**config.mk**
```make
export PLATFORM = asap7
export DESIGN_NAME = avmm_matrix_mem_flat
export DESIGN_NICKNAME = d
export VERILOG_FILES = /design/src/rtl/avmm_matrix_mem_if.sv /design/src/rtl/avmm_matrix_mem.sv /design/src/flat_wrapper.sv
export SDC_FILE = /design/constraint.sdc
export NUM_CORES = 1
export LEC_CHECK = 0
export ABC_AREA = 0
export BUFFER_PORTS_ARGS = -buffer_cell BUFx4_ASAP7_75t_R
export CAP_MARGIN = 0
export CORE_ASPECT_RATIO = 1.5
export CORE_MARGIN = 1.2
export CORE_UTILIZATION = 62
export CORNER = TC
export DETAILED_ROUTE_END_ITERATION = 8
export GPL_TIMING_DRIVEN = 0
export PLACE_DENSITY = 0.8
export SETUP_SLACK_MARGIN = 15.0
export SYNTH_ARGS = -nofsm -noshare
export SYNTH_HDL_FRONTEND = slang
export SYNTH_SLANG_ARGS = --single-unit
```
**constraint.sdc**
```tcl
# times in ps, capacitances in fF
create_clock -name clk -period 565 [get_ports clk]
set_clock_uncertainty 20 [all_clocks]
set_input_delay 113 -clock clk [delete_from_list [all_inputs] [get_ports clk]]
set_output_delay 113 -clock clk [all_outputs]
set_load 0.5 [all_outputs]
```
**src/rtl/avmm_matrix_mem_if.sv**
```systemverilog
// Avalon-MM command/response bundle for the matrix memory slave.
// The master drives commands and write data; the slave returns
// waitrequest and the pipelined read response.
interface avmm_matrix_mem_if #(
    parameter int DATA_W = 64,
    parameter int ADDR_W = 32
);
    logic [ADDR_W-1:0]   address;
    logic                read;
    logic                write;
    logic [DATA_W-1:0]   writedata;
    logic [DATA_W/8-1:0] byteenable;
    logic                waitrequest;
    logic [DATA_W-1:0]   readdata;
    logic                readdatavalid;
    logic [1:0]          response;

    modport master (
        output address, read, write, writedata, byteenable,
        input  waitrequest, readdata, readdatavalid, response
    );

    modport slave (
        input  address, read, write, writedata, byteenable,
        output waitrequest, readdata, readdatavalid, response
    );
endinterface

```
**src/rtl/avmm_matrix_mem.sv**
```systemverilog
// Avalon-MM slave holding a DEPTH x DATA_W matrix memory.
// Writes are posted and byte-enabled. Reads are snapshotted at the
// accept edge into a small in-order FIFO; a valid shift line of length
// RD_DELAY+1 times each response, so latency is fixed and independent
// of later writes. At most MAX_PEND reads may be outstanding.
module avmm_matrix_mem #(
    parameter int    DATA_W    = 64,
    parameter int    DEPTH     = 8,
    parameter int    ADDR_W    = 32,
    parameter int    RD_DELAY  = 10,
    parameter int    MAX_PEND  = 4,
    parameter string INIT_FILE = ""
) (
    input  logic               clk,
    input  logic               reset,
    avmm_matrix_mem_if.slave   bus
);
    localparam int BE_W  = DATA_W / 8;
    localparam int IDX_W = $clog2(DEPTH);
    localparam int LAT   = RD_DELAY + 1;
    localparam int PTR_W = (MAX_PEND > 1) ? $clog2(MAX_PEND) : 1;
    localparam int CNT_W = $clog2(MAX_PEND + 1);

    logic [DATA_W-1:0] mem [DEPTH];

    // Response FIFO: holds snapshotted data until its valid slot comes due
    logic [DATA_W-1:0] fifo_data [MAX_PEND];
    logic              fifo_err  [MAX_PEND];
    logic [PTR_W-1:0]  wr_ptr;
    logic [PTR_W-1:0]  rd_ptr;

    logic [CNT_W-1:0]  pend_cnt;
    logic [LAT-1:0]    vld_sr;

    logic              wreq;
    logic              in_range_p0;
    logic [IDX_W-1:0]  idx_p0;
    logic              wr_acc_p0;
    logic              rd_acc_p0;
    logic [DATA_W-1:0] rd_word_p0;
    logic              rsp_due;

    // Circular pointer advance; MAX_PEND need not be a power of two
    function automatic logic [PTR_W-1:0] ptr_next(input logic [PTR_W-1:0] p);
        if (p == PTR_W'(MAX_PEND - 1))
            return '0;
        return p + PTR_W'(1);
    endfunction

    // Stage p0: command decode and acceptance
    assign wreq        = reset | (pend_cnt == CNT_W'(MAX_PEND));
    assign in_range_p0 = (bus.address < ADDR_W'(DEPTH));
    assign idx_p0      = bus.address[IDX_W-1:0];
    // read+write together is resolved as a write; the read is dropped
    assign wr_acc_p0   = bus.write & ~wreq;
    assign rd_acc_p0   = bus.read & ~bus.write & ~wreq;
    assign rd_word_p0  = in_range_p0 ? mem[idx_p0] : '0;

    assign bus.waitrequest = wreq;

    // Stage LAT: the oldest outstanding read returns
    assign rsp_due = vld_sr[LAT-1];

    // Byte-enabled posted write; out-of-range writes are dropped
    always_ff @(posedge clk) begin
        if (wr_acc_p0 && in_range_p0) begin
            for (int b = 0; b < BE_W; b++) begin
                if (bus.byteenable[b])
                    mem[idx_p0][8*b +: 8] <= bus.writedata[8*b +: 8];
            end
        end
    end

    // Capture the read snapshot at the accept edge so later writes cannot leak in
    always_ff @(posedge clk) begin
        if (rd_acc_p0) begin
            fifo_data[wr_ptr] <= rd_word_p0;
            fifo_err[wr_ptr]  <= ~in_range_p0;
        end
    end

    // FIFO pointers, outstanding count and latency line; reset discards in-flight reads
    always_ff @(posedge clk or posedge reset) begin
        if (reset) begin
            wr_ptr   <= '0;
            rd_ptr   <= '0;
            pend_cnt <= '0;
            vld_sr   <= '0;
        end else begin
            vld_sr <= (vld_sr << 1) | LAT'(rd_acc_p0);
            if (rd_acc_p0)
                wr_ptr <= ptr_next(wr_ptr);
            if (rsp_due)
                rd_ptr <= ptr_next(rd_ptr);
            case ({rd_acc_p0, rsp_due})
                2'b10:   pend_cnt <= pend_cnt + CNT_W'(1);
                2'b01:   pend_cnt <= pend_cnt - CNT_W'(1);
                default: pend_cnt <= pend_cnt;
            endcase
        end
    end

    // Registered response; data and status hold their last value while idle
    always_ff @(posedge clk or posedge reset) begin
        if (reset) begin
            bus.readdatavalid <= 1'b0;
            bus.readdata      <= '0;
            bus.response      <= 2'b00;
        end else begin
            bus.readdatavalid <= rsp_due;
            if (rsp_due) begin
                bus.readdata <= fifo_data[rd_ptr];
                bus.response <= fifo_err[rd_ptr] ? 2'b10 : 2'b00;
            end
        end
    end
endmodule

```
**src/flat_wrapper.sv**
```systemverilog
// flat-port wrapper written by rule: the top's interface ports become plain ports
module avmm_matrix_mem_flat 
#(
    parameter int    DATA_W    = 64,
    parameter int    DEPTH     = 8,
    parameter int    ADDR_W    = 32,
    parameter int    RD_DELAY  = 10,
    parameter int    MAX_PEND  = 4,
    parameter string INIT_FILE = ""
)
  (clk, reset, bus_address, bus_read, bus_write, bus_writedata, bus_byteenable, bus_waitrequest, bus_readdata, bus_readdatavalid, bus_response);
  avmm_matrix_mem_if #(.DATA_W(DATA_W), .ADDR_W(ADDR_W)) bus_i ();
  input  logic clk;
  input  logic reset;
  input wire logic [$bits(bus_i.address)-1:0] bus_address;
  input wire logic [$bits(bus_i.read)-1:0] bus_read;
  input wire logic [$bits(bus_i.write)-1:0] bus_write;
  input wire logic [$bits(bus_i.writedata)-1:0] bus_writedata;
  input wire logic [$bits(bus_i.byteenable)-1:0] bus_byteenable;
  output wire logic [$bits(bus_i.waitrequest)-1:0] bus_waitrequest;
  output wire logic [$bits(bus_i.readdata)-1:0] bus_readdata;
  output wire logic [$bits(bus_i.readdatavalid)-1:0] bus_readdatavalid;
  output wire logic [$bits(bus_i.response)-1:0] bus_response;
  assign bus_i.address = bus_address;
  assign bus_i.read = bus_read;
  assign bus_i.write = bus_write;
  assign bus_i.writedata = bus_writedata;
  assign bus_i.byteenable = bus_byteenable;
  assign bus_waitrequest = bus_i.waitrequest;
  assign bus_readdata = bus_i.readdata;
  assign bus_readdatavalid = bus_i.readdatavalid;
  assign bus_response = bus_i.response;
  avmm_matrix_mem #(.DATA_W(DATA_W), .DEPTH(DEPTH), .ADDR_W(ADDR_W), .RD_DELAY(RD_DELAY), .MAX_PEND(MAX_PEND), .INIT_FILE(INIT_FILE)) u_core (.clk(clk), .reset(reset), .bus(bus_i));
endmodule
```
==> results of run 1 <==
-- Yosys cell counts, drive strengths merged (2+ instances only) --
cell type	number	area share, %
OR2	7	0.11
OAI22	256	6.6
INV	735	5.7
AND2	39	0.60
AO21	548	9.3
OA211	144	3.0
OA33	18	0.46
OA31	2	0.077
AND3	38	0.59
NAND2	153	2.4
AO32	6	0.12
OA21	135	2.4
OR3	138	2.2
XNOR2	7	0.20
NOR2	19	0.36
BUF	413	5.6
AO222	3	0.093
AND5	448	9.2
OR4	8	0.14
OA22	31	0.80
DFFASRHQN	84	5.6
AOI22	97	2.5
DFFHQN	772	40
AND4	19	0.34
OA222	52	1.6
OR5	2	0.041
NOR3	4	0.11
-- sequential cells by signal (all words and copies together), names as in the netlist, 2 cells and up --
register / count
u_core.mem: 512
u_core.fifo_data: 256
u_core.rd_ptr: 2
u_core.fifo_err: 4
u_core.bus.readdata: 64
u_core.vld_sr: 11
u_core.pend_cnt: 3
u_core.wr_ptr: 2
-- where the power goes --
| group | switching, mW | leakage, nW | internal (mW) |
|---|---|---|---|
| clock | 0.626 | 25.8 | 0.597 |
| sequential | 0.243 | 186 | 2.41 |
| combinational | 0.693 | 353 | 0.684 |
-- layout by cell type, fill, tap and decap left out, types with 8 or more instances in the layout --
master,instances
OA21x2,135
OA211x2,144
OA22x2,31
OR3x1,98
OAI22x1,256
BUFx4f,9
OR4x1,8
AO21x2,325
BUFx4,172
BUFx2,384
AND4x1,19
INVx1,735
OA33x2,18
NAND2x1,150
NOR2x1,13
BUFx3,26
DFFHQNx1,772
AO21x1,223
INVx3,9
OR3x2,40
AND5x1,448
AND3x1,38
TIEHIx1,84
AND2x2,39
DFFASRHQNx1,84
AOI22x1,97
BUFx16f,40
OA222x2,52
-- logic make-up (layout without fill, tap and decap cells) --
family	Yosys count	in the layout
other	2	85
AOI/OAI and AO/OA	1295	1295
DFF	856	856
xor gates and xnor gates	8	8
buffers and inverters	1148	1396
and+or+nand+nor	875	875
-- critical path, cell delays in order, from the launching register on --
cell,delay [ps]
DFFASRHQNx1,72
AND2x2,32
AOI21x1,21
INVx1,29
BUFx4,37
-- routing by layer --
metal / wire [um] / up-vias / GRT usage [%] / share of wire [%]
M2: 4700 / 23475 / 36.2 / 26
M1: - / 15591 / - / -
M4: 2780 / 987 / 7.04 / 16
M5: 1590 / 65 / 10.2 / 9.0
M7: 93 / - / 0.789 / 0.52
M3: 8540 / 4835 / 39.8 / 48
M6: 55 / 29 / 0.186 / 0.31
-- final cells by class --
| class | count | area [sq um] | share of cell area, % |
|---|---|---|---|
| clock inverters | 13 | 1.27 | 0.207 |
| well taps | 272 | 7.93 | 1.29 |
| tie cells | 85 | 3.72 | 0.606 |
| clock buffers | 60 | 15.9 | 2.59 |
| inverters | 735 | 32.2 | 5.25 |
| flip-flops and latches | 856 | 257 | 41.9 |
| repair buffers | 175 | 18.3 | 2.98 |
| plain buffers | 413 | 31.5 | 5.13 |
| multi-input cells | 2178 | 246 | 40.1 |
-- through the flow --
step | utilization [%] | hold slack (ps) | setup TNS [ps] | cells
after CTS | 67.8 | 16.6 | 0 | 4787
after floorplan | - | 26.6 | 0 | 4267
after global routing | 67.8 | 17.1 | 0 | 4787
final | 67.8 | 20.8 | 0 | 4787
after global placement | 65.9 | 27.2 | -108 | 4711
after detailed placement | 65.9 | 27.3 | 0 | 4713
-- path summary, 6_finish.rpt --
path / to / slack [ps] / cells past startpoint
min in group asynchronous: u_core.wr_ptr[0] / 23 / 3
max in group asynchronous: u_core.bus.readdata[56] / 428 / 4
worst max-delay path: bus_waitrequest / 138 / 4
worst max register to register: u_core.mem[2][30] / 175 / 8
worst min-delay path: u_core.vld_sr[5] / 21 / 1
worst min register to register: u_core.vld_sr[5] / 21 / 1
==> flow_summary.json, run 1 <==
{
  "status": "finished, final reports clean",
  "portBuffers": 172,
  "die_area_sq_mm": 0.00107,
  "reg2reg_from": "u_core.pend_cnt[0]",
  "final_layout_size_suffix_gt1_share_pct": 32.6,
  "cts_hold_buffers": 1,
  "cts-root-buf": "BUFx8",
  "vias_per_cell": 9.40,
  "synth_compound_area_share_pct": 27.0,
  "synth_xor_xnor_area_share_pct": 0.227,
  "ir_worst_vdd_mv": 3.49,
  "netlist_instances": 4184,
  "first_pass_iters": 5,
  "synthArstFlopShare_pct": 9.81,
  "die_h_um": 39.4,
  "nNetsFinal": 4594,
  "powerDensity_mw_per_mm2": 8560,
  "wl_um": 17800,
  "rsz0062_at_grt": "false",
  "worst-setup-path-type": "flop to output pin",
  "post-place-ws_ps": 55.5,
  "cts_tree": "done",
  "dpl.hpwl_um": 13000,
  "maxCapViolCount": 0,
  "end_kind": "output pin",
  "worstHoldStart": "u_core.vld_sr[4]",
  "clock_path_buffers": 3,
  "ant_nets": 0,
  "gp_congestion": 0.664,
  "crit_fanout": 4,
  "num_io_pins": 176,
  "route.detailed.drc": 0,
  "synth_flop_cell": "DFFHQNx1",
  "syn-cell-area_sq_um": 566,
  "fin_area_sq_um": 613,
  "ys_warn_count": 1,
  "cp.arrival_ps": 294,
  "grt_pass1_wl_um": 24500,
  "postPlaceCellArea_sq_um": 596,
  "path_clk_slew_ps": 21,
  "cts_made_buffers": 42,
  "core_area_sq_um": 904,
  "drt_iter0_drc": 1300,
  "clock_latency_ps": 107,
  "finalMaxSlewViolations": 0,
  "p_leak_nw": 565,
  "setup_viol": 0,
  "row_count": 136,
  "cts_setup_buffers": 0,
  "clock_sinks": 856,
  "maxSlewHeadroom_pct": 53.9,
  "hold_viol": 0,
  "fmax_mhz": 2340,
  "start_util_pct": 62.6,
  "finalWorstSetupSlack_ps": 138,
  "cp-start-kind": "flop",
  "grt_overflow": 0,
  "synth_comb_area_leader": "compound AO/OA/AOI/OAI gates",
  "gr-usage-all-layers_pct": 19.1,
  "cp.required_ps": 432,
  "yosys_register_bits": 856,
  "synth-adder-area-share_pct": 0,
  "yosysUniqueCellTypes": 41,
  "antenna_cells": 0,
  "die_w_um": 27.1,
  "cp-startpoint": "u_core.pend_cnt[0]",
  "period_share_pct": 75.6,
  "areaGrowthSynthToFinish_pct": 8.30,
  "synth-simple-area-share_pct": 16.1,
  "cts_resized": 0,
  "hp-class": "flop to flop",
  "synth.avg_cell_area_sq_um": 0.135,
  "post_drt_wl_per_cell_um": 3.71,
  "p_total_mw": 5.25,
  "num-fill-cells": 4702,
  "grt_pass1_vias": 38790,
  "grt_max_degree": 39,
  "h-tree-depth": 2,
  "tightest_slew_ps": 147,
  "fin_crit_ps": 427,
  "ys_seq_area_share_pct": 45.4,
  "vias": 44982
}
Note: power is estimated with default switching activity, not from simulation.
==> run 2, diff against run 1 <==
--- a/config.mk
+++ b/config.mk
@@ -10,11 +10,11 @@
 export CAP_MARGIN = 0
 export CORE_ASPECT_RATIO = 1.5
 export CORE_MARGIN = 1.2
-export CORE_UTILIZATION = 62
+export CORE_UTILIZATION = 56
 export CORNER = TC
 export DETAILED_ROUTE_END_ITERATION = 8
 export GPL_TIMING_DRIVEN = 0
-export PLACE_DENSITY = 0.8
+export PLACE_DENSITY = 0.76
 export SETUP_SLACK_MARGIN = 15.0
 export SYNTH_ARGS = -nofsm -noshare
 export SYNTH_HDL_FRONTEND = slang
==> constraint.sdc (replaced) <==
# times in ps, capacitances in fF
create_clock -name clk -period 365 [get_ports clk]
set_clock_uncertainty 20 [all_clocks]
set_input_delay 73 -clock clk [delete_from_list [all_inputs] [get_ports clk]]
set_output_delay 73 -clock clk [all_outputs]
set_load 0.5 [all_outputs]
==> run 2 against run 1 <==
Effect of this change: the flow now finishes with violations (negative setup slack); sequential cell count unchanged; critical path type is now flop to flop; register-to-register slack got worse by 190 ps; wire length grew 3.2%; worst hold slack worse by 16 ps; non-clock buffer count grew 127; via count is 2.3% higher; utilization down 5.1 points; largest cell class unchanged.
==> flow_summary.json, run 2 (same netlist as run 1, synthesis figures left out) <==
{
  "slowest_delay_ps": 62,
  "start_util_pct": 56.6,
  "ant_nets": 0,
  "period_share_pct": 104,
  "num_io_pins": 176,
  "ir_worst_vdd_mv": 8.31,
  "grt_overflow": 0,
  "cts_tree": "done",
  "route.detailed.drc": 0,
  "powerDensity_mw_per_mm2": 13100,
  "finalWorstSetupSlack_ps": -15.7,
  "cp-start-kind": "flop",
  "num-fill-cells": 5318,
  "top_regs": "u_core.mem (512), u_core.fifo_data (256), u_core.bus.readdata (64)",
  "post_drt_wl_per_cell_um": 3.66,
  "dp_cells": 4798,
  "fin_area_sq_um": 628,
  "p_leak_nw": 581,
  "vias_per_cell": 9.20,
  "hp-class": "input pin to flop",
  "cp.arrival_ps": 454,
  "grt_max_degree": 45,
  "vias": 46022,
  "die_h_um": 41.4,
  "wl_um": 18300,
  "areaGrowthSynthToFinish_pct": 10.8,
  "setup_viol": 353,
  "cp.required_ps": 438,
  "violations": "negative setup slack",
  "crit_fanout": 10,
  "cts_made_buffers": 42,
  "clock_latency_ps": 108,
  "multi_input_area_sq_um": 246,
  "regMostFlops": "u_core.mem",
  "end_kind": "flop",
  "maxCapViolCount": 0,
  "core_area_sq_mm": 0.00100,
  "clock_path_buffers": 3,
  "rsz0062_at_grt": "true",
  "antenna_cells": 0,
  "p_total_mw": 8.23,
  "regArea_sq_um": 257,
  "tightest_slew_ps": 145,
  "gp_congestion": 0.660,
  "fmax_mhz": 2630,
  "nNetsFinal": 4721,
  "die_area_sq_mm": 0.00117,
  "postPlaceCellArea_sq_um": 599,
  "clock_sinks": 856,
  "hold_viol": 0,
  "dpl.hpwl_um": 13200,
  "layout_common_cells": "772 x DFFHQNx1, 733 x INVx1, 483 x BUFx2",
  "largest_reg_flops": 512,
  "path_delay_family": "simple AND/OR/NAND/NOR gates",
  "gr-usage-all-layers_pct": 18.0,
  "maxSlewHeadroom_pct": 54.7,
  "final_util_pct": 62.7,
  "drt_iter0_drc": 1366,
  "cp_cell_sequence": "AND2x2 > AOI21x1 > INVx2 > OR4x1 > BUFx6f > BUFx12f > OR3x2 > AO21x2",
  "fin_crit_ps": 381,
  "grt_pass1_wl_um": 25200,
  "cpMaxStageDelayCell": "DFFASRHQNx1",
  "first_pass_iters": 7,
  "cp_num_buf_inv": 3,
  "post-place-ws_ps": -102,
  "portBuffers": 172,
  "worst-setup-path-type": "flop to flop",
  "finalMaxSlewViolations": 0,
  "grt_pass1_vias": 39529,
  "cts-root-buf": "BUFx8",
  "path_clk_slew_ps": 22,
  "status": "complete, but fails checks",
  "final_common_cell": "DFFHQNx1",
  "layoutNonFillerInstCount": 5003,
  "final_layout_size_suffix_gt1_share_pct": 34.9,
  "die_w_um": 28.4,
  "row_count": 143,
  "h-tree-depth": 2
}
-- run 2: changes by cell type in the layout (fill, tap and decap cells not counted), sizes merged --
cell	change
BUF	+132
INV	-2
-- run 2: path summary, 6_finish.rpt --
kind	from	slack, ps	cells after the start	to
min reg2reg	u_core.vld_sr[6]	22	1	u_core.vld_sr[7]
min in group asynchronous	reset	19	4	u_core.bus.readdata[14]
min	bus_writedata[17]	5	3	u_core.mem[3][17]
max reg2reg	u_core.pend_cnt[1]	-16	8	u_core.mem[2][25]
max in group asynchronous	reset	195	5	u_core.bus.readdata[53]
max	u_core.pend_cnt[1]	-16	8	u_core.mem[2][25]
-- run 2: metal layers --
layer,routed length (um),share of wire [%],GRT usage [%]
M3,8970,49,38.0
M5,1400,7.6,8.25
M7,88,0.48,0.853
M6,81,0.44,0.314
M4,2760,15,6.17
M2,5020,27,34.7
-- run 2: timing repair --
item | 4_1_cts | 5_1_grt
gates cloned | 0 | 0
setup buffers | 3 | 3
pin swaps | 32 | 36
endpoints found under the hold margin | 429 | 0
endpoints found under the setup margin | 687 | 644
hold buffers | 123 | 0
resized for setup | 39 | 14
-- run 2: worst reg2reg max path, stage delays in order, from the launching register on --
cell and delay (ps):
DFFASRHQNx1 62, AND2x2 28, AOI21x1 25, INVx2 24
OR4x1 59, BUFx6f 34, BUFx12f 24, OR3x2 54
AO21x2 39
-- run 2: per-stage QoR --
stage                     setup TNS, ps  hold slack, ps
after global placement           -45272            27.3
after floorplan                       0            26.6
after detailed placement         -45467            27.9
after CTS                          -424         0.00787
after global routing              -3288            1.52
final                             -2673            4.88
-- run 2: final cells by class --
cell class	count	area share [%]
clock buffers	65	2.71
multi-input cells	2178	39.2
repair buffers	302	4.39
inverters	735	5.13
flip-flops and latches	856	40.9
clock inverters	11	0.181
plain buffers	413	5.17
tie cells	85	0.592
well taps	358	1.66
-- run 2: power breakdown --
group / internal (mW) / leakage [nW] / switching [mW] / total [mW]
clock network: 0.988 / 27.4 / 0.979 / 1.97
registers: 3.72 / 186 / 0.373 / 4.10
logic: 1.08 / 367 / 1.09 / 2.17
total: 5.79 / 581 / 2.44 / 8.23
==> run 3, diff against run 2 <==
--- a/config.mk
+++ b/config.mk
@@ -13,7 +13,7 @@
 export CORE_UTILIZATION = 56
 export CORNER = TC
 export DETAILED_ROUTE_END_ITERATION = 8
-export GPL_TIMING_DRIVEN = 0
+export GPL_TIMING_DRIVEN = 1
 export PLACE_DENSITY = 0.76
 export SETUP_SLACK_MARGIN = 15.0
 export SYNTH_ARGS = -nofsm -noshare
==> run 3 against run 2 <==
Effect of this change: total power is 1.6% lower; critical endpoint is now u_core.mem[6][28]; critical path type unchanged; die area unchanged; the flow still finishes with violations (negative setup slack); critical path depth is 1 higher; cell count is 3.0% lower; setup slack better by 0.72 ps; maximum frequency increased by 0.19%; sequential cell count unchanged; sequential power about the same; global-route usage decreased by 4.0 points; via count decreased by 8.5%; first-iteration DRC count down 4.5%.
==> flow_summary.json, run 3 (same netlist as run 1, synthesis figures left out) <==
{
  "clock_path_buffers": 3,
  "final_layout_size_suffix_gt1_share_pct": 32.8,
  "portBuffers": 174,
  "path_depth": 9,
  "gr-usage-all-layers_pct": 14.0,
  "fin_area_sq_um": 630,
  "nNetsFinal": 4573,
  "maxSlewHeadroom_pct": 52.6,
  "clock_latency_ps": 104,
  "largest_reg_flops": 512,
  "ir_worst_vdd_mv": 7.55,
  "cp_cell_sequence": "AND2x2 > AOI21x1 > INVx2 > BUFx3 > OR4x1 > BUFx6f > BUFx12f > OR3x2 > AO21x2",
  "crit_fanout": 14,
  "num-fill-cells": 5084,
  "wl_m4_um": 1780,
  "dp_cells": 4654,
  "cpMaxStageDelayCell": "DFFASRHQNx1",
  "cts_made_buffers": 41,
  "fmax_mhz": 2630,
  "path_clk_slew_ps": 19,
  "die_w_um": 28.4,
  "core_area_sq_mm": 0.00100,
  "num_io_pins": 176,
  "fin_setup_tns_ps": -2260,
  "reg2reg_slack_ps": -15,
  "layout_common_cells": "772 x DFFHQNx1, 732 x INVx1, 448 x AND5x1",
  "cp.arrival_ps": 450,
  "setup_viol": 359,
  "violations": "negative setup slack",
  "regMostFlops": "u_core.mem",
  "worst-setup-path-type": "flop to flop",
  "areaGrowthSynthToFinish_pct": 11.3,
  "final_common_cell": "DFFHQNx1",
  "first_pass_iters": 4,
  "status": "complete, but fails checks",
  "vias_per_cell": 8.68,
  "dpl.hpwl_um": 9480,
  "rsz0062_at_grt": "true",
  "period_share_pct": 104,
  "drt_iter0_drc": 1305,
  "tightest_slew_ps": 152,
  "powerDensity_mw_per_mm2": 12900,
  "wl_um": 14100,
  "post-place-ws_ps": -34.6,
  "route.detailed.drc": 0,
  "cp_num_buf_inv": 4,
  "grt_pass1_wl_um": 21100,
  "ant_nets": 0,
  "holdWs_ps": 5.67,
  "hold_end": "u_core.mem[3][32]",
  "die_h_um": 41.4,
  "grt_max_degree": 85,
  "finalMaxSlewViolations": 0,
  "clock_sinks": 856,
  "post_drt_wl_per_cell_um": 2.91,
  "gp_congestion": 0.594,
  "cts_tree": "done",
  "end_kind": "flop",
  "finalWorstSetupSlack_ps": -14.9,
  "cp-start-kind": "flop",
  "cts-root-buf": "BUFx8",
  "routedLengthm2_um": 4620,
  "hp-class": "input pin to flop",
  "top_regs": "u_core.mem (512), u_core.fifo_data (256), u_core.bus.readdata (64)",
  "die_area_sq_mm": 0.00117,
  "grt_overflow": 0,
  "r2r_cells": 9,
  "whs_path_depth": 3,
  "postPlaceCellArea_sq_um": 600,
  "h-tree-depth": 2,
  "grt_pass1_vias": 37209,
  "maxCapViolCount": 0,
  "row_count": 143,
  "fin_crit_ps": 380,
  "cp.required_ps": 435,
  "path_delay_family": "simple AND/OR/NAND/NOR gates",
  "worstHoldStart": "bus_writedata[32]",
  "start_util_pct": 56.6,
  "slowest_delay_ps": 63,
  "reg2reg_from": "u_core.pend_cnt[1]",
  "p_leak_nw": 606,
  "r2r_end": "u_core.mem[6][28]",
  "layoutNonFillerInstCount": 4855,
  "wl_m3_um": 7340,
  "topRoutingLayerUsed": "M6",
  "vias": 42122,
  "hold_viol": 0,
  "antenna_cells": 0
}
## run 3: cell types whose count changed in the layout (fill, tap and decap cells not counted), moves of 7 or more
cell and delta:
BUFx4f -8, BUFx6f +111, BUFx24 +7, BUFx12f +8, BUFx3 +90, BUFx2 -364
## run 3: worst max path at each step
stage                  startpoint                      end
2_1_floorplan      bus_address[2]        u_core.mem[1][56]
3_3_place_gp      bus_address[13]        u_core.mem[0][58]
3_5_place_dp      bus_address[10]  u_core.fifo_data[3][55]
4_1_cts        u_core.pend_cnt[1]          bus_waitrequest
5_1_grt        u_core.pend_cnt[1]        u_core.mem[6][35]
6_report       u_core.pend_cnt[1]        u_core.mem[6][28]
## run 3: cell type report
type	instances	area, sq um	share of cell area (%)
flip-flops and latches	856	257	40.8
multi-input cells	2178	246	39.0
repair buffers	568	62.8	9.97
inverters	735	32.2	5.11
clock buffers	62	16.9	2.68
well taps	358	10.4	1.66
tie cells	85	3.72	0.590
clock inverters	13	1.28	0.204
## run 3: per-layer routing
layer  vias up  global-route usage (%)
M7           -                       0
M6           0                       0
M5           2                    2.38
M4         302                    3.30
M3        3267                    30.6
M2       22999                    31.4
M1       15552                       -
## run 3: timing repair
action | CTS | global route
resized for setup | 59 | 0
hold endpoints to repair | 351 | 2
pin swaps | 94 | 12
setup buffers | 7 | 2
hold buffers | 109 | 2
gates cloned | 6 | 0
setup endpoints to repair | 526 | 558
## run 3: through the flow
step | power (mW) | util (%)
floorplan | 5.76 | -
global placement | 6.20 | 60.0
CTS | 8.11 | 63.0
detailed placement | 6.24 | 60.0
global route | 8.30 | 63.0
finish | 8.10 | 63.0
## run 3: power breakdown
part	switching, mW	leakage (nW)	internal [mW]
combinational	0.974	393	1.08
sequential	0.373	186	3.72
clock	0.957	27.5	0.991
## run 3: worst min-delay path: cells and delay by family
family	cells	cell delay, ps
AOI/OAI and AO/OA	1	22
buffers and inverters	2	44
